$ cat src/rtl/rate_defs.vh
// rtl/rate_defs.vh - shared state encodings, default divider and divider width for rate_ctrl
`ifndef RATE_DEFS_VH
`define RATE_DEFS_VH

`define RATE_ST_IDLE     1'b0
`define RATE_ST_RUN      1'b1
`define RATE_DEFAULT_DIV 32'd25000000
`define RATE_DIV_W       32

`endif

$ cat src/rtl/rate_ctrl_pkg.sv
// rtl/rate_ctrl_pkg.sv - rate_ctrl types, constants and divider clamp helper
package rate_ctrl_pkg;
`include "rate_defs.vh"

   localparam int DIV_W = `RATE_DIV_W;
   localparam logic [DIV_W-1:0] DEFAULT_DIV_P = `RATE_DEFAULT_DIV;
   localparam logic [DIV_W-1:0] DIV_ONE = 1;

   typedef enum logic {
      ST_IDLE = `RATE_ST_IDLE,
      ST_RUN  = `RATE_ST_RUN
   } state_t;

   // A zero terminal count would stall the divider, so it is promoted to 1.
   function automatic logic [DIV_W-1:0] clamp_div(input logic [DIV_W-1:0] v);
      return (v == '0) ? DIV_ONE : v;
   endfunction

endpackage

$ cat src/rtl/rate_ctrl_div_counter.sv
// rtl/rate_ctrl_div_counter.sv - div_counter: terminal-count counter with sync clear and registered TC pulse
module div_counter #(
   parameter int W = 32
) (
   input  logic         clk,
   input  logic         rst,
   input  logic         clr,
   input  logic [W-1:0] term,
   output logic         hit,
   output logic         tc
);

   localparam logic [W-1:0] ONE = 1;

   logic [W-1:0] cnt;

   // hit marks the terminal-count cycle; tc is its registered copy one cycle later.
   assign hit = !clr && (cnt == term);

   always_ff @(posedge clk or posedge rst) begin
      if (rst) begin
         cnt <= '0;
         tc  <= 1'b0;
      end else if (clr) begin
         cnt <= '0;
         tc  <= 1'b0;
      end else if (hit) begin
         cnt <= '0;
         tc  <= 1'b1;
      end else begin
         cnt <= cnt + ONE;
         tc  <= 1'b0;
      end
   end

endmodule

$ cat src/rtl/rate_ctrl.sv
// rtl/rate_ctrl.sv - programmable tick/clock divider with rate-change handshake
// Optional tick counter output enabled by RATE_CTRL_TICKCNT_EN.
module rate_ctrl
   import rate_ctrl_pkg::*;
#(
   parameter logic [DIV_W-1:0] DEFAULT_DIV = DEFAULT_DIV_P
) (
   input  logic             sCLK,
   input  logic             RESET,
   input  logic             EN,
   input  logic             DIV_REQ,
   input  logic [DIV_W-1:0] DIV_VAL,
   output logic             DIV_ACK,
   output logic             BUSY,
   output logic [DIV_W-1:0] CUR_DIV,
   output logic             TICK,
`ifdef RATE_CTRL_TICKCNT_EN
   output logic             CLK,
   output logic [15:0]      TICK_COUNT
`else
   output logic             CLK
`endif
);

   state_t           state, state_nxt;
   logic             req_q;
   logic [DIV_W-1:0] pending;
   logic             hit;
   logic             idle;
   logic             capture;
   logic             apply;

   always_ff @(posedge sCLK or posedge RESET) begin
      if (RESET) state <= ST_IDLE;
      else       state <= state_nxt;
   end

   // Pending values are applied on a terminal count in RUN, or immediately in IDLE.
   always_comb begin
      state_nxt = state;
      idle      = 1'b0;
      capture   = 1'b0;
      apply     = 1'b0;
      state_nxt = EN ? ST_RUN : ST_IDLE;
      idle      = (state == ST_IDLE);
      capture   = DIV_REQ && !req_q && !BUSY;
      apply     = BUSY && (idle || hit);
   end

   div_counter #(.W(DIV_W)) u_cnt (
      .clk  (sCLK),
      .rst  (RESET),
      .clr  (idle),
      .term (CUR_DIV),
      .hit  (hit),
      .tc   (TICK)
   );

   always_ff @(posedge sCLK or posedge RESET) begin
      if (RESET) begin
         req_q   <= 1'b0;
         pending <= '0;
         BUSY    <= 1'b0;
         DIV_ACK <= 1'b0;
         CUR_DIV <= DEFAULT_DIV;
         CLK     <= 1'b0;
      end else begin
         req_q   <= DIV_REQ;
         DIV_ACK <= apply;
         if (capture) begin
            pending <= clamp_div(DIV_VAL);
            BUSY    <= 1'b1;
         end else if (apply) begin
            CUR_DIV <= pending;
            BUSY    <= 1'b0;
         end
         if (idle)     CLK <= 1'b0;
         else if (hit) CLK <= !CLK;
      end
   end

`ifdef RATE_CTRL_TICKCNT_EN
   always_ff @(posedge sCLK or posedge RESET) begin
      if (RESET)    TICK_COUNT <= 16'd0;
      else if (hit) TICK_COUNT <= TICK_COUNT + 16'd1;
   end
`endif

endmodule

$ cat config.mk
export PLATFORM = ihp-sg13g2
export DESIGN_NAME = rate_ctrl
export DESIGN_NICKNAME = d
export VERILOG_FILES = /design/src/rtl/rate_ctrl_pkg.sv /design/src/rtl/rate_ctrl_div_counter.sv /design/src/rtl/rate_ctrl.sv
export VERILOG_INCLUDE_DIRS = /design/src /design/src/rtl
export SDC_FILE = /design/constraint.sdc
export NUM_CORES = 1
export LEC_CHECK = 0
export BUFFER_PORTS_ARGS = -buffer_cell sg13g2_buf_2
export CAP_MARGIN = 20
export CORE_UTILIZATION = 31
export CTS_CLUSTER_SIZE = 4
export DETAILED_ROUTE_END_ITERATION = 8
export PLACE_DENSITY = 0.6
export SYNTH_ARGS = -nofsm -noshare
export SYNTH_HDL_FRONTEND = slang
export SYNTH_SLANG_ARGS = --single-unit
$ cat constraint.sdc
create_clock -name sCLK -period 5.1 [get_ports sCLK]
set_input_delay 1.02 -clock sCLK [delete_from_list [all_inputs] [get_ports sCLK]]
set_output_delay 1.02 -clock sCLK [all_outputs]
set_load 0.005 [all_outputs]
==> impl_metrics.py, run 1 <==
metrics = {
    "outcome": {
        "status": "finished with violations",
        "violations": "fanout limit",
    },
    "pwr": {
        "p_leak_nw": 1130,
        "power_density_nw_per_um2": 239,
        "peakVddDrop_v": 0.00277,
        "power_mw": 2.40,
    },
    "logic_synthesis": {
        "yosysSeqAreaShare_pct": 57.6,
        "avgSynthCellArea_um2": 20.5,
        "synthesis.nets": 458,
        "synth_seq_cells": 102,
        "syn_inst": 422,
        "synth_area_leaders": "dfrbpq_1 (58%), mux2_1 (11%), xor2_1 (6.4%)",
        "yosysTopAreaCell": "dfrbpq_1",
        "yosysTopAreaCellShare_pct": 57.6,
        "synth_area_um2": 8670,
        "ys_types": 26,
        "synth_warnings": 1,
    },
    "route": {
        "routed-wl-metal3_um": 6830,
        "vias_per_cell": 6.20,
        "drt_iter0_markers": 164,
        "final_antenna_net_count": 0,
        "routed_wl_um": 16000,
        "metal2_length_um": 8760,
        "drc": 0,
        "vias": 3281,
        "routed-wl-metal4_um": 399,
        "wl_per_cell_um": 30.2,
        "dr.pass1.iters": 4,
        "highest_layer": "Metal4",
    },
    "setup_path": {
        "worstPathRequired_ns": 5.27,
        "critPathKind": "primary input to flip-flop",
        "reg2reg_depth": 9,
        "crit_top_cell": "buf_1",
        "crit_path_top_delay_cell": "nor3_1",
        "crit_arrival_ns": 2.52,
        "r2r_slack_ns": 2.78,
        "path_cells": "buf_2 -> inv_1 -> nor3_1 -> buf_1 -> buf_1 -> buf_1 -> buf_1 -> mux2_1",
        "end_kind": "flip-flop",
        "max_stage_delay_ns": 0.41,
        "startpoint_type": "primary input",
        "regToRegEndpoint": "CUR_DIV[14]",
        "critPathMaxFanout": 8,
        "reg2reg_from": "u_cnt.cnt[9]",
    },
    "final_layout": {
        "drive_above_1_share_pct": 17.6,
        "diodes": 0,
        "fin_nets": 557,
        "fin_area_um2": 10100,
        "final_common_cell": "dfrbpq_1",
        "final_cell_mix": "dfrbpq_1 (102), buf_2 (71), mux2_1 (51)",
        "synthToLayoutAreaGrowth_pct": 15.9,
        "finalNonFillerCells": 529,
    },
    "floorplanning": {
        "fp.dieArea_um2": 40900,
        "tapcell.inserted": 0,
        "die_h_um": 202,
        "rows": 43,
        "start_util_pct": 32.0,
        "ios": 72,
        "die_x_um": 202,
        "coreArea_um2": 27100,
    },
    "timing": {
        "post-route-period-util_pct": 46.0,
        "finalCriticalPeriod_ns": 2.34,
        "setup_viol": 0,
        "maxSlewViolCount": 0,
        "setup_ws_ns": 2.76,
        "skew_ns": 0.00549,
        "finalHoldViolations": 0,
        "drv_fanout": 1,
        "slew_headroom_pct": 80.0,
        "finalSetupTns_ns": 0,
        "tightest_slew_ns": 0.503,
        "fmax_mhz": 426,
        "rsz0062_at_grt": "false",
    },
    "place": {
        "dp_slack_ns": 2.48,
        "gp_congestion": 0.529,
        "hpwl_um": 13100,
        "dpl_cell_area_um2": 9250,
        "io_buffers": 71,
        "place_inst": 502,
    },
    "cts": {
        "cts_resized": 0,
        "numCtsBuffers": 17,
        "cts_setup_buffers": 0,
        "h-tree-depth": 4,
        "cts.path.max_buffers": 2,
        "cts_root_buffer": "buf_8",
        "insertion_delay_ns": 0.29,
        "cts_sinks": 102,
        "path_clk_slew_ns": 0.03,
        "postCtsHoldBufs": 0,
        "cts_tree": "built",
    },
    "grt": {
        "grt_pass1_wl_um": 24900,
        "grt.overflow.total": 0,
        "grt_max_degree": 17,
        "grtUsageTotal_pct": 5.35,
        "grt_pass1_vias": 3451,
        "antenna_found_initial": 0,
    },
    "hold_path": {
        "hold_start": "pending[16]",
        "whs_path_depth": 2,
        "hold_class": "flip-flop to flip-flop",
        "min_to": "pending[16]",
    },
    "flow_run": {
        "cap_violations": 0,
    },
}
-- cell usage after synthesis --
master	n
a221oi_1	4
and2_1	3
and3_1	4
and4_1	2
buf_1	5
buf_2	7
buf_4	5
buf_8	5
dfrbpq_1	102
inv_1	38
mux2_1	51
nand2_1	24
nand2b_1	2
nand3_1	12
nand3b_1	1
nand4_1	16
nor2_1	35
nor2_2	2
nor2b_1	3
nor3_1	5
nor3_2	1
nor4_1	17
nor4_2	2
o21ai_1	18
xnor2_1	20
xor2_1	38
-- per-stage QoR --
step                      utilization (%)  hold slack [ns]
after global placement               34.2            0.297
after detailed placement             34.2            0.296
after global routing                 37.1            0.314
after CTS                            37.1            0.304
after floorplan                         -            0.277
final                                37.1            0.299
-- worst max-delay path by stage --
| stage | startpoint | endpoint | cells after the start |
|---|---|---|---|
| 2_1_floorplan | RESET | BUSY | 1 |
| 3_3_place_gp | DIV_REQ | pending[2] | 8 |
| 3_5_place_dp | DIV_REQ | pending[8] | 8 |
| 4_1_cts | u_cnt.cnt[21] | CUR_DIV[7] | 9 |
| 5_1_grt | u_cnt.cnt[9] | CUR_DIV[7] | 9 |
| 6_report | DIV_REQ | pending[8] | 8 |
-- area by class of cell --
cell class | instances | area [µm²]
clock inverters | 10 | 54.4
inverters | 38 | 207
fillers | 1668 | 17000
clock buffers | 17 | 749
multi-input cells | 260 | 3180
repair buffers | 102 | 869
flip-flops and latches | 102 | 5000
-- flip-flops by register name, summed over array words and instances, names as in the netlist --
register and count:
BUSY 1, CLK 1, CUR_DIV 32, DIV_ACK 1
pending 32, req_q 1, state 1, u_cnt.cnt 32
u_cnt.tc 1
-- report_power, final --
group / internal, mW / switching, mW
clock: 0.475 / 0.229
combinational: 0.177 / 0.136
sequential: 1.28 / 0.100
-- per-layer routing --
metal,track usage [%],vias up
Metal2,13.6,1512
Metal4,0.270,0
Metal1,-,1706
Metal3,8.16,63
Metal5,0,-
-- critical path: cells and delay by family --
| kind | cells | cell delay (ns) |
|---|---|---|
| and+or+nand+nor | 1 | 0.41 |
| buffers and inverters | 6 | 0.90 |
| muxes | 1 | 0.19 |
-- logic make-up after synthesis --
| logic type | share of synthesized area, % |
|---|---|
| xor gates and xnor gates | 9.71 |
| DFF | 57.6 |
| buffers and inverters | 5.73 |
| and+or+nand+nor | 13.7 |
| AOI/OAI and AO/OA | 2.55 |
| muxes | 10.7 |
Note: power is estimated with default switching activity, not from simulation.
==> run 2: changes to the inputs <==
==> constraint.sdc (replaced) <==
create_clock -name sCLK -period 2.2 [get_ports sCLK]
set_input_delay 0.44 -clock sCLK [delete_from_list [all_inputs] [get_ports sCLK]]
set_output_delay 0.44 -clock sCLK [all_outputs]
set_load 0.005 [all_outputs]
==> run 2 against run 1 <==
Effect of this change:
- the run still ends with fanout limit unresolved
- non-clock buffer count increased by 5
- sequential share of layout area decreased by 0.29 points
- total power increased by 130%
- clock power increased by 130%
- combinational power increased by 130%
- first-iteration DRC count decreased by 11%
==> impl_metrics.py, run 2 (same netlist as run 1, synthesis figures left out) <==
metrics = {
    "outcome": {
        "status": "finished with violations",
        "violations": "fanout limit",
    },
    "grt": {
        "grtUsageTotal_pct": 5.52,
        "grt_pass1_vias": 3587,
        "grt.overflow.total": 0,
        "antenna_found_initial": 0,
        "grt_max_degree": 17,
        "grt_pass1_wl_um": 25400,
    },
    "place": {
        "gp_congestion": 0.522,
        "hpwl_um": 13300,
        "dp_slack_ns": 0.427,
        "place_inst": 507,
        "io_buffers": 71,
    },
    "floorplanning": {
        "die_x_um": 202,
        "tapcell.inserted": 0,
        "fp.dieArea_um2": 40900,
        "coreArea_um2": 27100,
        "ios": 72,
        "die_h_um": 202,
        "rows": 43,
        "start_util_pct": 32.0,
    },
    "route": {
        "drc": 0,
        "routed_wl_um": 16500,
        "dr.pass1.iters": 4,
        "vias": 3301,
        "drt_iter0_markers": 146,
        "wl_per_cell_um": 30.8,
        "vias_per_cell": 6.18,
        "final_antenna_net_count": 0,
    },
    "timing": {
        "finalSetupTns_ns": 0,
        "finalCriticalPeriod_ns": 1.81,
        "slew_headroom_pct": 75.2,
        "drv_fanout": 1,
        "skew_ns": 0.0101,
        "fmax_mhz": 552,
        "tightest_slew_ns": 0.623,
        "rsz0062_at_grt": "false",
        "setup_ws_ns": 0.388,
        "maxSlewViolCount": 0,
        "finalHoldViolations": 0,
        "post-route-period-util_pct": 82.4,
        "setup_viol": 0,
    },
    "setup_path": {
        "critPathMaxFanout": 8,
        "crit_arrival_ns": 1.99,
        "reg2reg_from": "u_cnt.cnt[9]",
        "worstPathRequired_ns": 2.38,
        "critPathKind": "flip-flop to flip-flop",
        "startpoint_type": "flip-flop",
        "end_kind": "flip-flop",
        "critical_path.startpoint": "u_cnt.cnt[9]",
    },
    "cts": {
        "h-tree-depth": 4,
        "cts_resized": 0,
        "numCtsBuffers": 17,
        "insertion_delay_ns": 0.30,
        "cts.path.max_buffers": 2,
        "cts_tree": "built",
        "cts_sinks": 102,
        "cts_setup_buffers": 0,
        "path_clk_slew_ns": 0.03,
        "postCtsHoldBufs": 0,
        "cts_root_buffer": "buf_8",
    },
    "pwr": {
        "peakVddDrop_v": 0.00315,
        "p_leak_nw": 1120,
        "power_density_nw_per_um2": 553,
    },
    "final_layout": {
        "diodes": 0,
        "reg_top3": "CUR_DIV x32, pending x32, u_cnt.cnt x32",
        "final_cell_mix": "dfrbpq_1 (102), buf_2 (75), mux2_1 (51)",
        "finalNonFillerCells": 534,
        "fin_nets": 562,
        "synthToLayoutAreaGrowth_pct": 16.6,
        "fill_cells": 1689,
        "final_common_cell": "dfrbpq_1",
        "drive_above_1_share_pct": 18.7,
    },
    "hold_path": {
        "hold_class": "primary input to flip-flop",
        "hold_start": "EN",
    },
    "flow_run": {
        "cap_violations": 0,
    },
}
==> run 2: critical path, stage by stage (launching register included) <==
cell and delay (ns):
dfrbpq_1 0.27, xor2_1 0.14, nor4_1 0.18, nand2_1 0.10, nor4_2 0.24, o21ai_1 0.38, buf_2 0.23, mux2_1 0.15
==> run 2: path summary, 6_finish.rpt <==
kind	to	slack, ns	depth (start not counted)
worst max register to register	CUR_DIV[5]	0.39	7
worst min-delay path	state	0.23	1
worst max-delay path	CUR_DIV[5]	0.39	7
max in group asynchronous	pending[11]	1.19	5
worst min register to register	pending[21]	0.30	2
min in group asynchronous	pending[18]	0.40	2
==> run 2: routing by layer <==
| layer | GRT usage [%] | routed length (µm) | up-vias |
|---|---|---|---|
| Metal1 | - | - | 1716 |
| Metal2 | 13.7 | 8910 | 1525 |
| Metal3 | 8.85 | 7190 | 60 |
| Metal4 | 0 | 360 | 0 |
| Metal5 | 0 | 0 | - |
==> run 2: layout make-up <==
cell class / instances / area [µm²] / area share (%)
Sequential cell: 102 / 5000 / 49.4
Multi-Input combinational cell: 260 / 3180 / 31.4
Timing Repair Buffer: 107 / 927 / 9.17
Clock buffer: 17 / 749 / 7.41
Inverter: 38 / 209 / 2.06
Clock inverter: 10 / 54.4 / 0.538
==> run 2: where the power goes <==
| group | switching, mW | internal [mW] |
|---|---|---|
| Sequential | 0.235 | 2.98 |
| Combinational | 0.317 | 0.415 |
| Clock | 0.545 | 1.10 |
| Total | 1.10 | 4.49 |
==> run 2: through the flow <==
| step | hold WS (ns) | util (%) | instance area [µm²] | total power, mW |
|---|---|---|---|---|
| 6_report | 0.232 | 37.4 | 10100 | 5.59 |
| 5_1_grt | 0.205 | 37.4 | 10100 | 5.82 |
| 4_1_cts | 0.211 | 37.4 | 10100 | 5.64 |
| 3_5_place_dp | 0.296 | 34.4 | 9310 | 3.99 |
| 3_3_place_gp | 0.295 | 34.4 | 9310 | 3.98 |
| 2_1_floorplan | 0.277 | - | 8670 | 3.57 |
==> run 3: changes to the inputs <==
==> constraint.sdc (replaced) <==
create_clock -name sCLK -period 1.71 [get_ports sCLK]
set_input_delay 0.342 -clock sCLK [delete_from_list [all_inputs] [get_ports sCLK]]
set_output_delay 0.342 -clock sCLK [all_outputs]
set_load 0.005 [all_outputs]
==> run 3 against run 2 <==
Effect of this change:
- the flow still finishes with violations (fanout limit)
- via count down 1.9%
- maximum frequency up 15%
- non-clock buffer count up 10
- clock skew about the same
- critical path depth up 1
- critical path type unchanged
- total power up 29%
- first-iteration DRC count up 0.68%
- highest routed layer unchanged
- count of clock-buffer cells in the layout unchanged
- combinational power up 30%
- sequential cell count unchanged
==> impl_metrics.py, run 3 (same netlist as run 1, synthesis figures left out) <==
metrics = {
    "outcome": {
        "status": "finished with violations",
        "violations": "fanout limit",
    },
    "timing": {
        "finalCriticalPeriod_ns": 1.58,
        "maxSlewViolCount": 0,
        "drv_fanout": 1,
        "finalHoldViolations": 0,
        "slew_headroom_pct": 87.5,
        "post-route-period-util_pct": 92.5,
        "setup_ws_ns": 0.128,
        "skew_ns": 0.00975,
        "setup_viol": 0,
        "finalSetupTns_ns": 0,
        "fmax_mhz": 632,
        "rsz0062_at_grt": "false",
        "tightest_slew_ns": 0.314,
        "fin_hold_ws_ns": 0.132,
    },
    "final_layout": {
        "fill_cells": 1657,
        "seq_area_um2": 5000,
        "reg_top3": "CUR_DIV x32, pending x32, u_cnt.cnt x32",
        "drive_above_1_share_pct": 18.4,
        "final_cell_mix": "dfrbpq_1 (102), buf_2 (76), mux2_1 (51)",
        "multi_input_area_um2": 3180,
        "diodes": 0,
        "synthToLayoutAreaGrowth_pct": 17.5,
        "finalNonFillerCells": 544,
        "final_common_cell": "dfrbpq_1",
        "fin_nets": 572,
    },
    "grt": {
        "grt_pass1_wl_um": 24900,
        "grt_pass1_vias": 3522,
        "grtUsageTotal_pct": 5.46,
        "grt.overflow.total": 0,
        "grt_max_degree": 17,
        "antenna_found_initial": 0,
    },
    "floorplanning": {
        "start_util_pct": 32.0,
        "coreArea_um2": 27100,
        "die_x_um": 202,
        "tapcell.inserted": 0,
        "fp.dieArea_um2": 40900,
        "die_h_um": 202,
        "ios": 72,
        "rows": 43,
    },
    "place": {
        "place_inst": 517,
        "dp_slack_ns": 0.157,
        "io_buffers": 71,
        "hpwl_um": 13500,
        "gp_congestion": 0.571,
    },
    "cts": {
        "h-tree-depth": 4,
        "cts_resized": 0,
        "numCtsBuffers": 17,
        "cts_setup_buffers": 0,
        "path_clk_slew_ns": 0.03,
        "cts_root_buffer": "buf_8",
        "cts_tree": "built",
        "cts_sinks": 102,
        "cts.path.max_buffers": 2,
        "postCtsHoldBufs": 0,
        "insertion_delay_ns": 0.30,
    },
    "setup_path": {
        "worstPathRequired_ns": 1.89,
        "crit_family": "simple AND/OR/NAND/NOR gates",
        "end_kind": "flip-flop",
        "r2r_slack_ns": 0.13,
        "crit_top_cell": "buf_2",
        "critPathKind": "flip-flop to flip-flop",
        "critPathMaxFanout": 8,
        "crit_buf_inv": 2,
        "crit_path_top_delay_cell": "nor4_2",
        "max_stage_delay_ns": 0.24,
        "path_cells": "xnor2_1 -> nor4_1 -> nand3_1 -> nor4_2 -> o21ai_1 -> buf_2 -> buf_2 -> mux2_1",
        "startpoint_type": "flip-flop",
        "crit_arrival_ns": 1.76,
    },
    "pwr": {
        "p_leak_nw": 1120,
        "peakVddDrop_v": 0.0101,
        "power_mw": 7.20,
        "power_density_nw_per_um2": 707,
    },
    "route": {
        "vias": 3237,
        "vias_per_cell": 5.95,
        "drt_iter0_markers": 147,
        "wl_per_cell_um": 30.0,
        "drc": 0,
        "dr.pass1.iters": 4,
        "routed_wl_um": 16300,
        "final_antenna_net_count": 0,
    },
    "flow_run": {
        "cap_violations": 0,
    },
    "hold_path": {
        "hold_class": "primary input to flip-flop",
    },
}
[run 3: changes by cell type in the layout (fill, tap and decap cells not counted)]
cell and delta:
buf_2 +1, buf_1 +10, buf_4 -2, buf_8 +1
[run 3: routing by layer]
| layer | up-vias | share of wire (%) | track usage [%] | routed length, µm |
|---|---|---|---|---|
| Metal4 | 0 | 1.7 | 0.0216 | 270 |
| Metal1 | 1740 | - | - | - |
| Metal3 | 40 | 42 | 8.47 | 6880 |
| Metal5 | - | 0 | 0 | 0 |
| Metal2 | 1457 | 56 | 14.0 | 9180 |
[run 3: through the flow]
stage                     instance area (µm²)  util, %
final                                   10200     37.6
after global routing                    10200     37.6
after floorplan                          8670        -
after detailed placement                 9390     34.7
after CTS                               10200     37.6
after global placement                   9390     34.7
[run 3: final cells by class]
cell class | instances | area share, %
clock inverter | 10 | 0.534
multi-input combinational | 260 | 31.2
inverter | 38 | 2.05
clock buffer | 17 | 7.35
sequential | 102 | 49.0
timing repair buffer | 117 | 9.85
[run 3: power breakdown]
group / total [mW] / internal, mW / switching (mW)
Combinational: 0.948 / 0.536 / 0.413
Sequential: 4.14 / 3.83 / 0.308
Clock: 2.11 / 1.42 / 0.696
[run 3: worst register-to-register path: stages, from the launching register on]
cell      delay [ns]
dfrbpq_1        0.22
xnor2_1         0.14
nor4_1          0.21
nand3_1         0.15
nor4_2          0.24
o21ai_1         0.09
buf_2           0.12
buf_2           0.15
mux2_1          0.16
[run 3: final timing paths]
kind / startpoint / endpoint / cells after the start
min reg2reg: pending[16] / pending[16] / 2
min in group asynchronous: RESET / pending[26] / 2
max: CUR_DIV[18] / CUR_DIV[5] / 8
max reg2reg: CUR_DIV[18] / CUR_DIV[5] / 8
min: EN / state / 1
max in group asynchronous: RESET / u_cnt.cnt[31] / 4
